--- config.mk ---
export PLATFORM = ihp-sg13g2
export DESIGN_NAME = tlp_rx_axi_bridge
export DESIGN_NICKNAME = d
export VERILOG_FILES = /design/src/rtl/tlp_rx_axi_bridge.sv
export SDC_FILE = /design/constraint.sdc
export NUM_CORES = 1
export LEC_CHECK = 0
export BUFFER_PORTS_ARGS = -buffer_cell sg13g2_buf_2
export CORE_ASPECT_RATIO = 1.2
export CORE_MARGIN = 22
export CORE_UTILIZATION = 35
export CTS_CLUSTER_DIAMETER = 30
export DETAILED_ROUTE_END_ITERATION = 8
export SLEW_MARGIN = 20
export SYNTH_ARGS = -nofsm -noshare
export SYNTH_HDL_FRONTEND = slang
export SYNTH_SLANG_ARGS = --single-unit
--- constraint.sdc ---
create_clock -name clk -period 1.6 [get_ports clk]
set_input_delay 0 -clock clk [delete_from_list [all_inputs] [get_ports clk]]
set_output_delay 0 -clock clk [all_outputs]
set_load 0.005 [all_outputs]
--- src/rtl/tlp_rx_axi_bridge.sv ---
// Receive-side bridge: decodes single-beat MWr/MRd TLPs and issues one
// single-beat AXI write (AW/W/B) or read address (AR) per TLP.
module tlp_rx_axi_bridge #(
    parameter int DOUBLE_WORD   = 32,
    parameter int HEADER_SIZE   = 4*DOUBLE_WORD,
    parameter int PAYLOAD_SIZE  = 8*DOUBLE_WORD,
    parameter int MAX_DW        = 8,
    parameter int SOP_EOP_CHECK = 0
) (
    input  logic                      clk,
    input  logic                      rst,
    output logic                      in_ready,
    input  logic [PAYLOAD_SIZE-1:0]   in_data,
    input  logic [HEADER_SIZE-1:0]    in_hdr,
    input  logic                      in_sop,
    input  logic                      in_eop,
    input  logic                      in_valid,
    output logic [63:0]               m_awaddr,
    output logic                      m_awvalid,
    input  logic                      m_awready,
    output logic [PAYLOAD_SIZE-1:0]   m_wdata,
    output logic [PAYLOAD_SIZE/8-1:0] m_wstrb,
    output logic                      m_wvalid,
    input  logic                      m_wready,
    input  logic [1:0]                m_bresp,
    input  logic                      m_bvalid,
    output logic                      m_bready,
    output logic [63:0]               m_araddr,
    output logic [7:0]                m_arid,
    output logic                      m_arvalid,
    input  logic                      m_arready,
    output logic [15:0]               unsup_cnt,
    output logic [15:0]               bresp_err_cnt
);

    localparam int NUM_DW       = PAYLOAD_SIZE / DOUBLE_WORD;
    localparam int BYTES_PER_DW = DOUBLE_WORD / 8;

    typedef enum logic [2:0] {IDLE, DECODE, WR, WAIT_B, RD} state_t;

    state_t state_q, state_d;
    logic [2:0] fmt_q;
    logic [4:0] typ_q;
    logic [9:0] len_q;
    logic       issued_q, issued_d;
    logic       accept_q;
    logic       awvalid_d, wvalid_d, arvalid_d, in_ready_d;
    logic       accept, load_beat, unsup_inc, berr_inc;
    logic       is_mwr, is_mrd, len_ok;
    logic [PAYLOAD_SIZE/8-1:0] strb_in;
    logic       unused_hdr;

    assign unused_hdr = ^{in_hdr[119:106], in_hdr[95:80], in_hdr[71:64], in_hdr[1:0]};
    assign m_bready   = (state_q == WAIT_B);

    assign accept = in_valid && in_ready;
    assign is_mwr = (fmt_q == 3'b011) && (typ_q == 5'b00000);
    assign is_mrd = (fmt_q == 3'b001) && (typ_q == 5'b00000);
    assign len_ok = (len_q != 10'd0) && (len_q <= 10'(MAX_DW));

    always_comb begin
        strb_in = '0;
        for (int unsigned i = 0; i < NUM_DW; i++) begin
            strb_in[i*BYTES_PER_DW +: BYTES_PER_DW] = (i < 32'(in_hdr[105:96])) ? '1 : '0;
        end
    end

    // Valids launch one cycle after entering WR/RD (issued_q) so they appear
    // two edges after accept; each then drops on its own handshake.
    always_comb begin
        state_d   = state_q;
        issued_d  = issued_q;
        awvalid_d = m_awvalid;
        wvalid_d  = m_wvalid;
        arvalid_d = m_arvalid;
        load_beat = 1'b0;
        unsup_inc = 1'b0;
        berr_inc  = 1'b0;
        unique case (state_q)
            IDLE: begin
                if (accept) begin
                    if (SOP_EOP_CHECK != 0 && !(in_sop && in_eop)) begin
                        unsup_inc = 1'b1;
                    end else begin
                        load_beat = 1'b1;
                        state_d   = DECODE;
                    end
                end
            end
            DECODE: begin
                issued_d = 1'b0;
                if (is_mwr && len_ok)      state_d = WR;
                else if (is_mrd && len_ok) state_d = RD;
                else begin
                    unsup_inc = 1'b1;
                    state_d   = IDLE;
                end
            end
            WR: begin
                if (!issued_q) begin
                    awvalid_d = 1'b1;
                    wvalid_d  = 1'b1;
                    issued_d  = 1'b1;
                end else begin
                    awvalid_d = m_awvalid && !m_awready;
                    wvalid_d  = m_wvalid && !m_wready;
                    if (!awvalid_d && !wvalid_d) state_d = WAIT_B;
                end
            end
            WAIT_B: begin
                if (m_bvalid) begin
                    berr_inc = (m_bresp != 2'b00);
                    state_d  = IDLE;
                end
            end
            RD: begin
                if (!issued_q) begin
                    arvalid_d = 1'b1;
                    issued_d  = 1'b1;
                end else begin
                    arvalid_d = m_arvalid && !m_arready;
                    if (!arvalid_d) state_d = IDLE;
                end
            end
            default: state_d = IDLE;
        endcase
        // accept_q stretches the low phase to two cycles even for in-IDLE drops
        in_ready_d = (state_d == IDLE) && !accept && !accept_q;
    end

    always_ff @(posedge clk) begin
        if (rst) begin
            state_q       <= IDLE;
            fmt_q         <= '0;
            typ_q         <= '0;
            len_q         <= '0;
            issued_q      <= 1'b0;
            accept_q      <= 1'b0;
            in_ready      <= 1'b0;
            m_awvalid     <= 1'b0;
            m_wvalid      <= 1'b0;
            m_arvalid     <= 1'b0;
            m_awaddr      <= '0;
            m_araddr      <= '0;
            m_arid        <= '0;
            m_wdata       <= '0;
            m_wstrb       <= '0;
            unsup_cnt     <= '0;
            bresp_err_cnt <= '0;
        end else begin
            state_q   <= state_d;
            issued_q  <= issued_d;
            accept_q  <= accept;
            in_ready  <= in_ready_d;
            m_awvalid <= awvalid_d;
            m_wvalid  <= wvalid_d;
            m_arvalid <= arvalid_d;
            if (load_beat) begin
                fmt_q    <= in_hdr[127:125];
                typ_q    <= in_hdr[124:120];
                len_q    <= in_hdr[105:96];
                m_awaddr <= {in_hdr[63:2], 2'b00};
                m_araddr <= {in_hdr[63:2], 2'b00};
                m_arid   <= in_hdr[79:72];
                m_wdata  <= in_data;
                m_wstrb  <= strb_in;
            end
            if (unsup_inc && unsup_cnt != 16'hFFFF) unsup_cnt <= unsup_cnt + 16'd1;
            if (berr_inc && bresp_err_cnt != 16'hFFFF) bresp_err_cnt <= bresp_err_cnt + 16'd1;
        end
    end

endmodule
; Word-level counts from Yosys, hierarchy flattened
; Index checks and enable logic that the tools add are counted.
[classes]
n_mux = 28
addsub = 2
magnitude_cmp = 9
n_eq_ne = 8
n_reduce_logical = 28
[ops]
columns = operator, n
row1 = $lt 3x10->1 const A, 4
row2 = $add 16x1->16 const B, 2
row3 = $mux 4, 8
row4 = $ne 16x16->1 const B, 2
row5 = $mux 3, 8
row6 = $lt 1x10->1 const A, 2
row7 = $lt 2x10->1 const A, 2
row8 = $pmux 3 s5, 1
row9 = $logic_and 1x1->1, 14
row10 = $le 10x4->1 const B, 1
row11 = $mux 1, 10
row12 = $reduce_bool 10->1, 1
row13 = $eq 3x2->1 const B, 3
row14 = $logic_not 1->1, 7
row15 = $eq 3x1->1 const B, 2
row16 = $logic_not 3->1, 2
row17 = $logic_not 5->1, 1
row18 = $reduce_bool 2->1, 2
row19 = $eq 3x3->1 const B, 1
row20 = $pmux 1 s2, 1
row21 = $reduce_or 2->1, 1
[word_totals]
wordCells = 91
output_inout_bits = 461
regBits = 417
input_bits = 395

; Longest topological paths before layout
; Gate-level depths: netlist of run 1.
[logic_depth]
ltp_word = 10
ltp_mapped = 8
depth_no_buf = 5

; Least setup slack after synthesis of run 1
; No wires, ideal clock.
[synth_path]
kind = register -> register
start = register len_q[0]
end = register unsup_cnt[7]
arrival_time_ns = 1.012
synth_period_minus_slack_ns = 1.134
setup_time_ns = 0.122
n_path_buf = 2
t_required_ns = 1.478
stages_incl_launch_ff = 8
setup_slack_ns = 0.466
path_cell_list = dfrbpq_1 -> nor3_1 -> xnor2_1 -> and4_1 -> buf_2 -> buf_8 -> nor4_1 -> mux2_1
[synth_between]
elab_chain_cells = 7
word_cells_on_any_way = 9
cone_classes = 1 x order compare / 3 x mux / 5 x reduce/logical
[synth_lines]
columns = element, line
row1 = start: declaration, 44  ; logic [9:0] len_q;
row2 = start signal: assignment, 161  ; len_q <= in_hdr[105:96];
row3 = $le 10x4->1 / $reduce_bool 10->1 (equally long branches), 59  ; assign len_ok = (len_q != 10'd0) && (len_q <= 10'(MAX_DW));
row4 = $logic_and 1x1->1 *, 59
row5 = $logic_and 1x1->1, 93  ; else if (is_mrd && len_ok) state_d = RD;
row6 = $mux 1, 93
row7 = $mux 1 *, 92  ; if (is_mwr && len_ok) state_d = WR;
row8 = $mux 1 *, 79  ; unique case (state_q)
row9 = $logic_and 1x1->1 *, 168  ; if (unsup_inc && unsup_cnt != 16'hFFFF) unsup_cnt <= unsup_cnt + 16'd1;
row10 = end signal: assignment, 168
row11 = end: declaration, 32  ; output logic [15:0] unsup_cnt,
; Mark *: on every way between the ends. The rest lies on a longest branch, timed or not.
; A chain may end at the register's enable or synchronous reset.

; Worst setup path in the final report of run 1
[layout_path]
start = register state_q[1]
end = register m_wdata[130]
[layout_between]
elab_chain_cells = 2
[layout_lines]
columns = element, line
row1 = start: declaration, 41  ; state_t state_q, state_d;
row2 = start signal: assignment, 151  ; state_q <= state_d;
row3 = $logic_not 3->1, 79
row4 = $mux 1, 79
row5 = end signal: assignment, 165  ; m_wdata <= in_data;
row6 = end: declaration, 21  ; output logic [PAYLOAD_SIZE-1:0] m_wdata,
; No other way between the ends.

==> summary.txt, run 1 <==
setup TNS -> 0 ps
sw frac -> 17.7%
CTS resizes -> 0
DIE HEIGHT -> 373 um
antenna-violating nets left -> 0
Distinct cells, synth -> 35
share of cells above drive strength 1 -> 28.0%
share of the synthesized area in the top cell type -> 61.0%
pwr dens -> 627 nW/um2
r2r endpoint -> m_wdata[130]
number of cells on the critical path -> 6
Clock Root Buffer -> buf_16
CP endpoint kind -> register
gr ovfl total -> 0
Die Wd -> 318 um
Synth Area per Inst -> 16.7 um2
Routed WL -> 115 mm
n_diodes -> 0
max-fanout violation count -> 1
clock buffer depth -> 3
Buffers on Ports -> 809
first-pass GRT wire length -> 166 mm
Critical Path Fanout Max -> 8
post-route cell area -> 54300 um2
cts bufs inserted -> 123
status -> finished with violations
worst path bufs/invs -> 3
largest net degree at the start of global routing -> 17
MaxCap Viol Count -> 0
core box area -> 89100 um2
Net Sw Power -> 0.00602 W
Die Area -> 119000 um2
vias in the first global route -> 20100
yosys warns -> 1
Critical Path RT -> 1800 ps
highest clock rate -> 695 MHz
post-DP HPWL -> 82.6 mm
RR Startpoint -> state_q[1]
final worst-path cycle share -> 90.0%
first drt pass iteration count -> 7
Lkg Pwr -> 2720 nW
CP cell instances -> or4_1 > buf_4 > buf_1 > buf_1 > nand2_1 > a21oi_1
Most common cell on crit path -> buf_1
Routed Metal2 length -> 53.6 mm
Initial Utilization -> 35.4%
CTS tree -> done
crit path DAT -> 1640 ps
unrepaired setup endpoints after global routing -> false
failing checks -> fanout limit
Top delay family on crit path -> buffers and inverters
critical path startpoint -> state_q[1]
Slew @ Worst Pin -> 307 ps
FP Rows -> 86
Final Hold Viols -> 0
initial drt markers -> 1191
GR Util All Layers -> 12.4%
crit start category -> register
r2r worst-path depth -> 6
Metal3 Wirelength -> 56.4 mm
antenna violations before repair -> 1
hold_sp -> m_bresp[1]
final setup fails -> 0
critical path class -> reg2reg
wire per inst -> 31.6 um
Final min period -> 1440 ps
reg2reg setup slack -> 160 ps
Hold Crit Endpoint -> bresp_err_cnt[0]
Metal4 wire length -> 5.29 mm
Syn Inst Count -> 1895
Post-CTS Setup Inserts -> 0
sequential share of power -> 41.2%
Placement Cell Area -> 41700 um2
worst rel slew slack -> 87.8%
Max IR drop VDD -> 0.0165 V
Clock Skew -> 9.99 ps
Layout area overhead -> 72.0%
clk sinks -> 393
leading post-synthesis cells by cell area -> dfrbpq_1, nand2_1, a21oi_1
gpl congestion -> 0.683
sequential share of the synthesized area -> 61.0%
Hold Path Depth -> 5
worst min path class -> in2reg
Critical-path top delay cell -> dfrbpq_1
synthesized cell area -> 31600 um2
max-slew violations -> 0
Synth Register Bits -> 393
Main synth FF type -> dfrbpq_1
vias per cell -> 5.32
Internal -> 0.0280 W
Comb power frac -> 6.9%
Skew-Pair Late Insertion Delay -> 340 ps
CTS HTree Levels -> 4
cell taking the most area after synthesis -> dfrbpq_1
Tap Cells -> 0
clock share of power -> 51.9%
clock transition at the registers of the reported paths -> 20 ps
vias -> 19400
IO Pins -> 856
fin nets -> 3968
drt drc -> 0
max incr delay on CP -> 280 ps
flip-flops by register name (all words and copies together), names as in the netlist, 3 cells and up:
register,cells
m_wdata,256
m_awaddr,62
bresp_err_cnt,16
unsup_cnt,16
len_q,10
m_arid,8
m_wstrb,8
typ_q,5
fmt_q,3
state_q,3
cells by family (layout without fill, tap and decap cells):
group	count (synthesis)	count (layout)	share of synthesized area, %
other	2	397	0.0460
XOR/XNOR	8	8	0.368
AND/OR/NAND/NOR	844	844	20.5
flip-flops	393	393	61.0
AO/OA/AOI/OAI	393	393	11.3
buffers and inverters	242	1608	6.02
multiplexers	13	13	0.747
synthesized netlist by cell type (6+ instances only):
| library cell | number |
|---|---|
| nand2_1 | 706 |
| a21oi_1 | 366 |
| nor4_1 | 14 |
| and3_1 | 7 |
| nor2b_1 | 16 |
| dfrbpq_1 | 393 |
| nor3_1 | 12 |
| nand4_1 | 14 |
| buf_1 | 184 |
| o21ai_1 | 24 |
| buf_2 | 33 |
| nand3_1 | 9 |
| inv_1 | 16 |
| and2_1 | 6 |
| buf_4 | 6 |
| nor2_1 | 41 |
| mux2_1 | 13 |
worst reg2reg max path, delay by kind of cell, from the launching register on:
kind / cells / stage delay (ps)
flip-flops: 1 / 280
buffers and inverters: 3 / 590
AO/OA/AOI/OAI: 1 / 120
AND/OR/NAND/NOR: 2 / 330
power by group through the flow:
| stage | clock (W) | sequential, W | combinational [W] |
|---|---|---|---|
| 6_report | 0.0177 | 0.0140 | 0.00234 |
| 5_1_grt | 0.0182 | 0.0141 | 0.00253 |
| 4_1_cts | 0.0177 | 0.0140 | 0.00222 |
| 3_5_place_dp | 0 | 0.0141 | 0.00165 |
| 3_3_place_gp | 0 | 0.0141 | 0.00163 |
| 2_1_floorplan | 0 | 0.0141 | 0.000687 |
cells in the final DEF, fill, tap and decap left out, drive strengths merged, types with 3 or more instances in the layout:
master,instances
buf,1185
nand2,706
dfrbpq,393
tiehi,393
a21oi,366
dlygate4sd3,351
inv,72
nor2,43
o21ai,24
nor2b,16
nor4,16
nand4,14
mux2,13
nor3,13
nand3,9
and3,7
and2,6
xor2,5
or4,4
or3,4
tielo,4
xnor2,3
worst max path at each step:
stage                    to
3_5_place_dp    m_wdata[62]
2_1_floorplan  unsup_cnt[7]
5_1_grt         m_awaddr[8]
6_report       m_wdata[130]
4_1_cts         m_wdata[62]
3_3_place_gp   unsup_cnt[9]
per-layer routing:
metal	up-vias	share of wire (%)	global-route usage (%)
Metal2	9172	46	28.6
Metal4	12	4.6	0.509
Metal5	-	0.074	0
Metal3	778	49	21.3
Metal1	9484	-	-
metrics by stage:
| stage | cells | worst slack [ps] | util [%] | total power (W) | hold WS, ps |
|---|---|---|---|---|---|
| floorplan | 2290 | 466 | - | 0.0148 | 106 |
| detailed placement | 3097 | 206 | 46.8 | 0.0158 | 174 |
| finish | 3656 | 161 | 60.9 | 0.0341 | 87.4 |
| global route | 3656 | 16.5 | 60.9 | 0.0348 | 67.9 |
| CTS | 3656 | 178 | 60.9 | 0.0339 | 39.0 |
| global placement | 3096 | 278 | 46.8 | 0.0157 | 170 |
area by class of cell:
| cell class | instances | area [um2] |
|---|---|---|
| clock buffer | 152 | 6460 |
| fill | 4221 | 34800 |
| clock inverter | 56 | 392 |
| multi-input combinational | 1258 | 10400 |
| timing repair buffer | 1384 | 14800 |
| sequential | 393 | 19300 |
| tie | 397 | 2880 |
| inverter | 16 | 87.1 |
repair_timing:
| action | 4_1_cts | 5_1_grt |
|---|---|---|
| hold buffers | 351 | 0 |
| hold endpoints to repair | 360 | 0 |
| endpoints found under the setup margin | 0 | 0 |
Note: power is estimated with default switching activity, not from simulation.
==> inputs of run 2 (changes only) <==
--- a/config.mk
+++ b/config.mk
@@ -11,6 +11,7 @@
 export CORE_UTILIZATION = 35
 export CTS_CLUSTER_DIAMETER = 30
 export DETAILED_ROUTE_END_ITERATION = 8
+export MAX_ROUTING_LAYER = Metal4
 export SLEW_MARGIN = 20
 export SYNTH_ARGS = -nofsm -noshare
 export SYNTH_HDL_FRONTEND = slang
==> summary.txt, run 2 (synthesized netlist as in run 1, its figures left out) <==
Internal -> 0.0280 W
critical path class -> reg2reg
post-DP HPWL -> 82.6 mm
Initial Utilization -> 35.4%
crit path DAT -> 1640 ps
FP Rows -> 86
drt drc -> 0
Most common cell on crit path -> buf_1
Critical Path RT -> 1800 ps
Max IR drop VDD -> 0.0164 V
max-fanout violation count -> 1
Net Sw Power -> 0.00605 W
Slew @ Worst Pin -> 311 ps
worst rel slew slack -> 87.6%
max incr delay on CP -> 280 ps
sequential share of power -> 41.2%
highest clock rate -> 694 MHz
Skew-Pair Late Insertion Delay -> 340 ps
Die Wd -> 318 um
crit start category -> register
wire per inst -> 31.5 um
MaxCap Viol Count -> 0
fin nets -> 3968
leading cell types in the layout, fill and taps excluded -> buf_2, nand2_1, dfrbpq_1, tiehi, a21oi_1
Placement Cell Area -> 41700 um2
Clock Root Buffer -> buf_16
Clock Skew -> 10.4 ps
IO Pins -> 856
failing checks -> fanout limit
initial drt markers -> 1215
gpl congestion -> 0.867
vias per cell -> 5.31
Die Area -> 119000 um2
clk sinks -> 393
gr ovfl total -> 0
largest net degree at the start of global routing -> 17
max-slew violations -> 0
Biggest register -> m_wdata
first-pass GRT wire length -> 167 mm
setup TNS -> 0 ps
CP endpoint kind -> register
max reg flops -> 256
unrepaired setup endpoints after global routing -> false
post-route cell area -> 54300 um2
worst min path class -> in2reg
Post-CTS Setup Inserts -> 0
top flop regs -> m_wdata (256), m_awaddr (62)
Comb power frac -> 6.9%
antenna violations before repair -> 0
clock buffer depth -> 3
antenna-violating nets left -> 0
Critical-path top delay cell -> dfrbpq_1
Hold Path Depth -> 5
GR Util All Layers -> 17.2%
Final Hold Viols -> 0
most common cell after layout, fill and taps aside -> buf_2
cts bufs inserted -> 123
vias in the first global route -> 20200
first drt pass iteration count -> 7
Layout area overhead -> 72.0%
final setup fails -> 0
CP cell instances -> or4_1 > buf_8 > buf_1 > buf_1 > nand2_1 > a21oi_1
reg2reg setup slack -> 160 ps
final worst-path cycle share -> 90.1%
r2r worst-path depth -> 6
FF/Latch Area -> 19300 um2
area occupied by multi-input gates -> 10400 um2
core box area -> 89100 um2
fin util -> 60.9%
DIE HEIGHT -> 373 um
pwr dens -> 628 nW/um2
CTS HTree Levels -> 4
status -> finished with violations
clock share of power -> 51.9%
sw frac -> 17.7%
Tap Cells -> 0
Routed WL -> 115 mm
CTS tree -> done
share of cells above drive strength 1 -> 28.0%
Final min period -> 1440 ps
vias -> 19400
# fillers -> 4221
Lkg Pwr -> 2720 nW
Buffers on Ports -> 809
Critical Path Fanout Max -> 8
clock transition at the registers of the reported paths -> 20 ps
n_diodes -> 0
-- run 2: cell counts in the layout (fill, tap and decap cells not counted) --
No cell type changed its count.
-- run 2: final timing paths --
| check | to | startpoint |
|---|---|---|
| hold / removal | bresp_err_cnt[0] | m_bresp[1] |
| setup reg to reg | m_wdata[179] | state_q[1] |
| setup / recovery | m_wdata[179] | state_q[1] |
| hold reg to reg | m_wdata[28] | m_wdata[28] |
-- run 2: repair_timing --
| item | in CTS | in global routing |
|---|---|---|
| hold buffers | 351 | 0 |
| resized for setup | 0 | 0 |
| endpoints found under the hold margin | 360 | 0 |
-- run 2: through the flow --
step	hold slack, ps	std cells	setup slack (ps)	total power (W)
global placement	170	3096	278	0.0157
global route	69.8	3656	6.49	0.0348
floorplan	106	2290	466	0.0148
detailed placement	174	3097	206	0.0158
CTS	39.0	3656	178	0.0339
finish	89.4	3656	159	0.0341
-- run 2: critical path: cells and delay by family, from the launching register on --
family,cells,cell delay [ps]
buf+inv,3,560
simple gates,2,330
compound gates,1,120
flops,1,280
-- run 2: final cells by class --
| cell class | instances | share of cell area (%) |
|---|---|---|
| multi-input cells | 1258 | 19.2 |
| repair buffers | 1384 | 27.3 |
| inverters | 16 | 0.160 |
| tie cells | 397 | 5.31 |
| clock inverters | 56 | 0.722 |
| flip-flops and latches | 393 | 35.5 |
| clock buffers | 152 | 11.9 |
-- run 2: routing by layer --
layer / part of all wire, % / wire (um) / vias up / GRT usage, %
Metal1: - / - / 9483 / -
Metal2: 46 / 53200 / 9195 / 28.5
Metal3: 49 / 56600 / 753 / 21.3
Metal5: 0 / 0 / - / -
Metal4: 4.8 / 5480 / 0 / 0.621
-- run 2: power by group through the flow --
stage / logic, W / registers (W) / clock network, W
2_1_floorplan: 0.000687 / 0.0141 / 0
3_3_place_gp: 0.00163 / 0.0141 / 0
3_5_place_dp: 0.00165 / 0.0141 / 0
4_1_cts: 0.00222 / 0.0140 / 0.0177
5_1_grt: 0.00253 / 0.0141 / 0.0182
6_report: 0.00234 / 0.0140 / 0.0177
==> inputs of run 3 (changes only) <==
==> constraint.sdc (replaced) <==
create_clock -name clk -period 1.6 [get_ports clk]
set_input_delay 0.08 -clock clk [delete_from_list [all_inputs] [get_ports clk]]
set_output_delay 0.08 -clock clk [all_outputs]
set_load 0.005 [all_outputs]
==> summary.txt, run 3 (synthesized netlist as in run 1, its figures left out) <==
status -> finished with violations
failing checks -> fanout limit
worst min path class -> in2reg
fin nets -> 3973
FP Rows -> 86
Metal4 wire length -> 4.67 mm
n_diodes -> 0
r2r worst-path depth -> 6
Tap Cells -> 0
core box area -> 89100 um2
Placement Cell Area -> 41800 um2
clk sinks -> 393
vias in the first global route -> 20100
Clock Root Buffer -> buf_16
top flop regs -> m_wdata (256), m_awaddr (62)
critical path startpoint -> state_q[1]
Biggest register -> m_wdata
crit path capture -> m_awaddr[52]
sw frac -> 17.6%
post-DP HPWL -> 82.7 mm
initial drt markers -> 1190
crit start category -> register
Pwr Total -> 0.0343 W
final worst-path cycle share -> 93.6%
leading cell types in the layout, fill and taps excluded -> buf_2, nand2_1, dfrbpq_1, tiehi, a21oi_1
first-pass GRT wire length -> 166 mm
DIE HEIGHT -> 373 um
RR Startpoint -> state_q[1]
clock share of power -> 52.3%
pre-CTS setup slack -> 178 ps
Critical Path RT -> 1800 ps
Routed WL -> 115 mm
CP endpoint kind -> register
Slew @ Worst Pin -> 303 ps
r2r endpoint -> m_awaddr[52]
antenna violations before repair -> 0
CTS tree -> done
reg2reg setup slack -> 100 ps
final setup fails -> 0
vias per cell -> 5.26
final worst setup slack -> 103 ps
clock transition at the registers of the reported paths -> 20 ps
cts bufs inserted -> 128
WHS -> 174 ps
Initial Utilization -> 35.4%
drt drc -> 0
Max IR drop VDD -> 0.0448 V
GR Util All Layers -> 17.1%
max-fanout violation count -> 1
Metal3 Wirelength -> 56.3 mm
Critical Path Fanout Max -> 8
crit path DAT -> 1690 ps
Comb power frac -> 6.9%
antenna-violating nets left -> 0
first drt pass iteration count -> 5
max reg flops -> 256
Die Area -> 119000 um2
MaxCap Viol Count -> 0
Clock Skew -> 15.9 ps
vias -> 19300
Final Hold Viols -> 0
Buffers on Ports -> 809
Internal -> 0.0283 W
setup TNS -> 0 ps
gpl congestion -> 0.879
clock buffer depth -> 3
post-route cell area -> 54500 um2
wire per inst -> 31.2 um
pwr dens -> 630 nW/um2
unrepaired setup endpoints after global routing -> false
Skew-Pair Late Insertion Delay -> 340 ps
# fillers -> 4183
Net Sw Power -> 0.00606 W
Layout area overhead -> 72.7%
worst rel slew slack -> 87.9%
sequential share of power -> 40.9%
Lkg Pwr -> 2720 nW
Final min period -> 1500 ps
max-slew violations -> 0
gr ovfl total -> 0
CTS HTree Levels -> 4
largest net degree at the start of global routing -> 17
Die Wd -> 318 um
share of cells above drive strength 1 -> 28.6%
IO Pins -> 856
Routed Metal2 length -> 53.6 mm
critical path class -> reg2reg
highest clock rate -> 668 MHz
most common cell after layout, fill and taps aside -> buf_2
## run 3: changes by cell type in the layout (fill, tap and decap cells not counted)
| cell | delta |
|---|---|
| buf_8 | +8 |
| inv_4 | -3 |
| inv_2 | +13 |
| buf_1 | -13 |
| inv_1 | -4 |
| buf_4 | +3 |
| buf_2 | +7 |
## run 3: final cells by class
class                           count  area [um2]  area share, %
Clock buffer                      157        6580           12.1
Clock inverter                     62         432          0.792
Multi-Input combinational cell   1258       10400           19.1
Inverter                           16        87.1          0.160
Sequential cell                   393       19300           35.3
Tie cell                          397        2880           5.28
Timing Repair Buffer             1384       14900           27.3
## run 3: how the worst min path moves through the flow
stage / startpoint / to / slack [ps] / cells after the start
2_1_floorplan: in_hdr[125] / fmt_q[0] / 190 / 2
4_1_cts: m_bresp[1] / bresp_err_cnt[0] / 130 / 5
3_5_place_dp: in_data[25] / m_wdata[25] / 250 / 3
3_3_place_gp: in_data[84] / m_wdata[84] / 250 / 3
5_1_grt: m_bresp[1] / bresp_err_cnt[0] / 170 / 5
6_report: m_bresp[1] / bresp_err_cnt[0] / 170 / 5
## run 3: worst max-delay path, stage by stage, from the launching register on
cell	delay, ps
dfrbpq_1	270
or4_1	230
buf_2	180
buf_2	170
buf_1	240
nand2_1	140
a21oi_1	130
## run 3: layer usage
metal   up-vias  global-route usage [%]  share of wire (%)
Metal1     9503                       -                  -
Metal2     9092                    28.3                 47
Metal3      691                    21.3                 49
Metal4        0                   0.531                4.1
Metal5        -                       -                  0
## run 3: repair_timing
item	CTS	global route
hold endpoints to repair	356	0
gates resized for setup	0	1
setup buffers	0	0
hold buffers	351	0
setup endpoints to repair	0	1
## run 3: power groups by stage
stage / sequential [W] / clock, W / combinational [W]
floorplan: 0.0141 / 0 / 0.000687
global placement: 0.0141 / 0 / 0.00164
detailed placement: 0.0141 / 0 / 0.00167
CTS: 0.0140 / 0.0179 / 0.00223
global route: 0.0141 / 0.0185 / 0.00253
finish: 0.0140 / 0.0180 / 0.00235
## run 3: metrics by stage
stage                     instances  utilization [%]
final                          3667             61.2
after global routing           3667             61.2
after CTS                      3667             61.2
after detailed placement       3097             46.9
after global placement         3096             46.9
after floorplan                2290                -
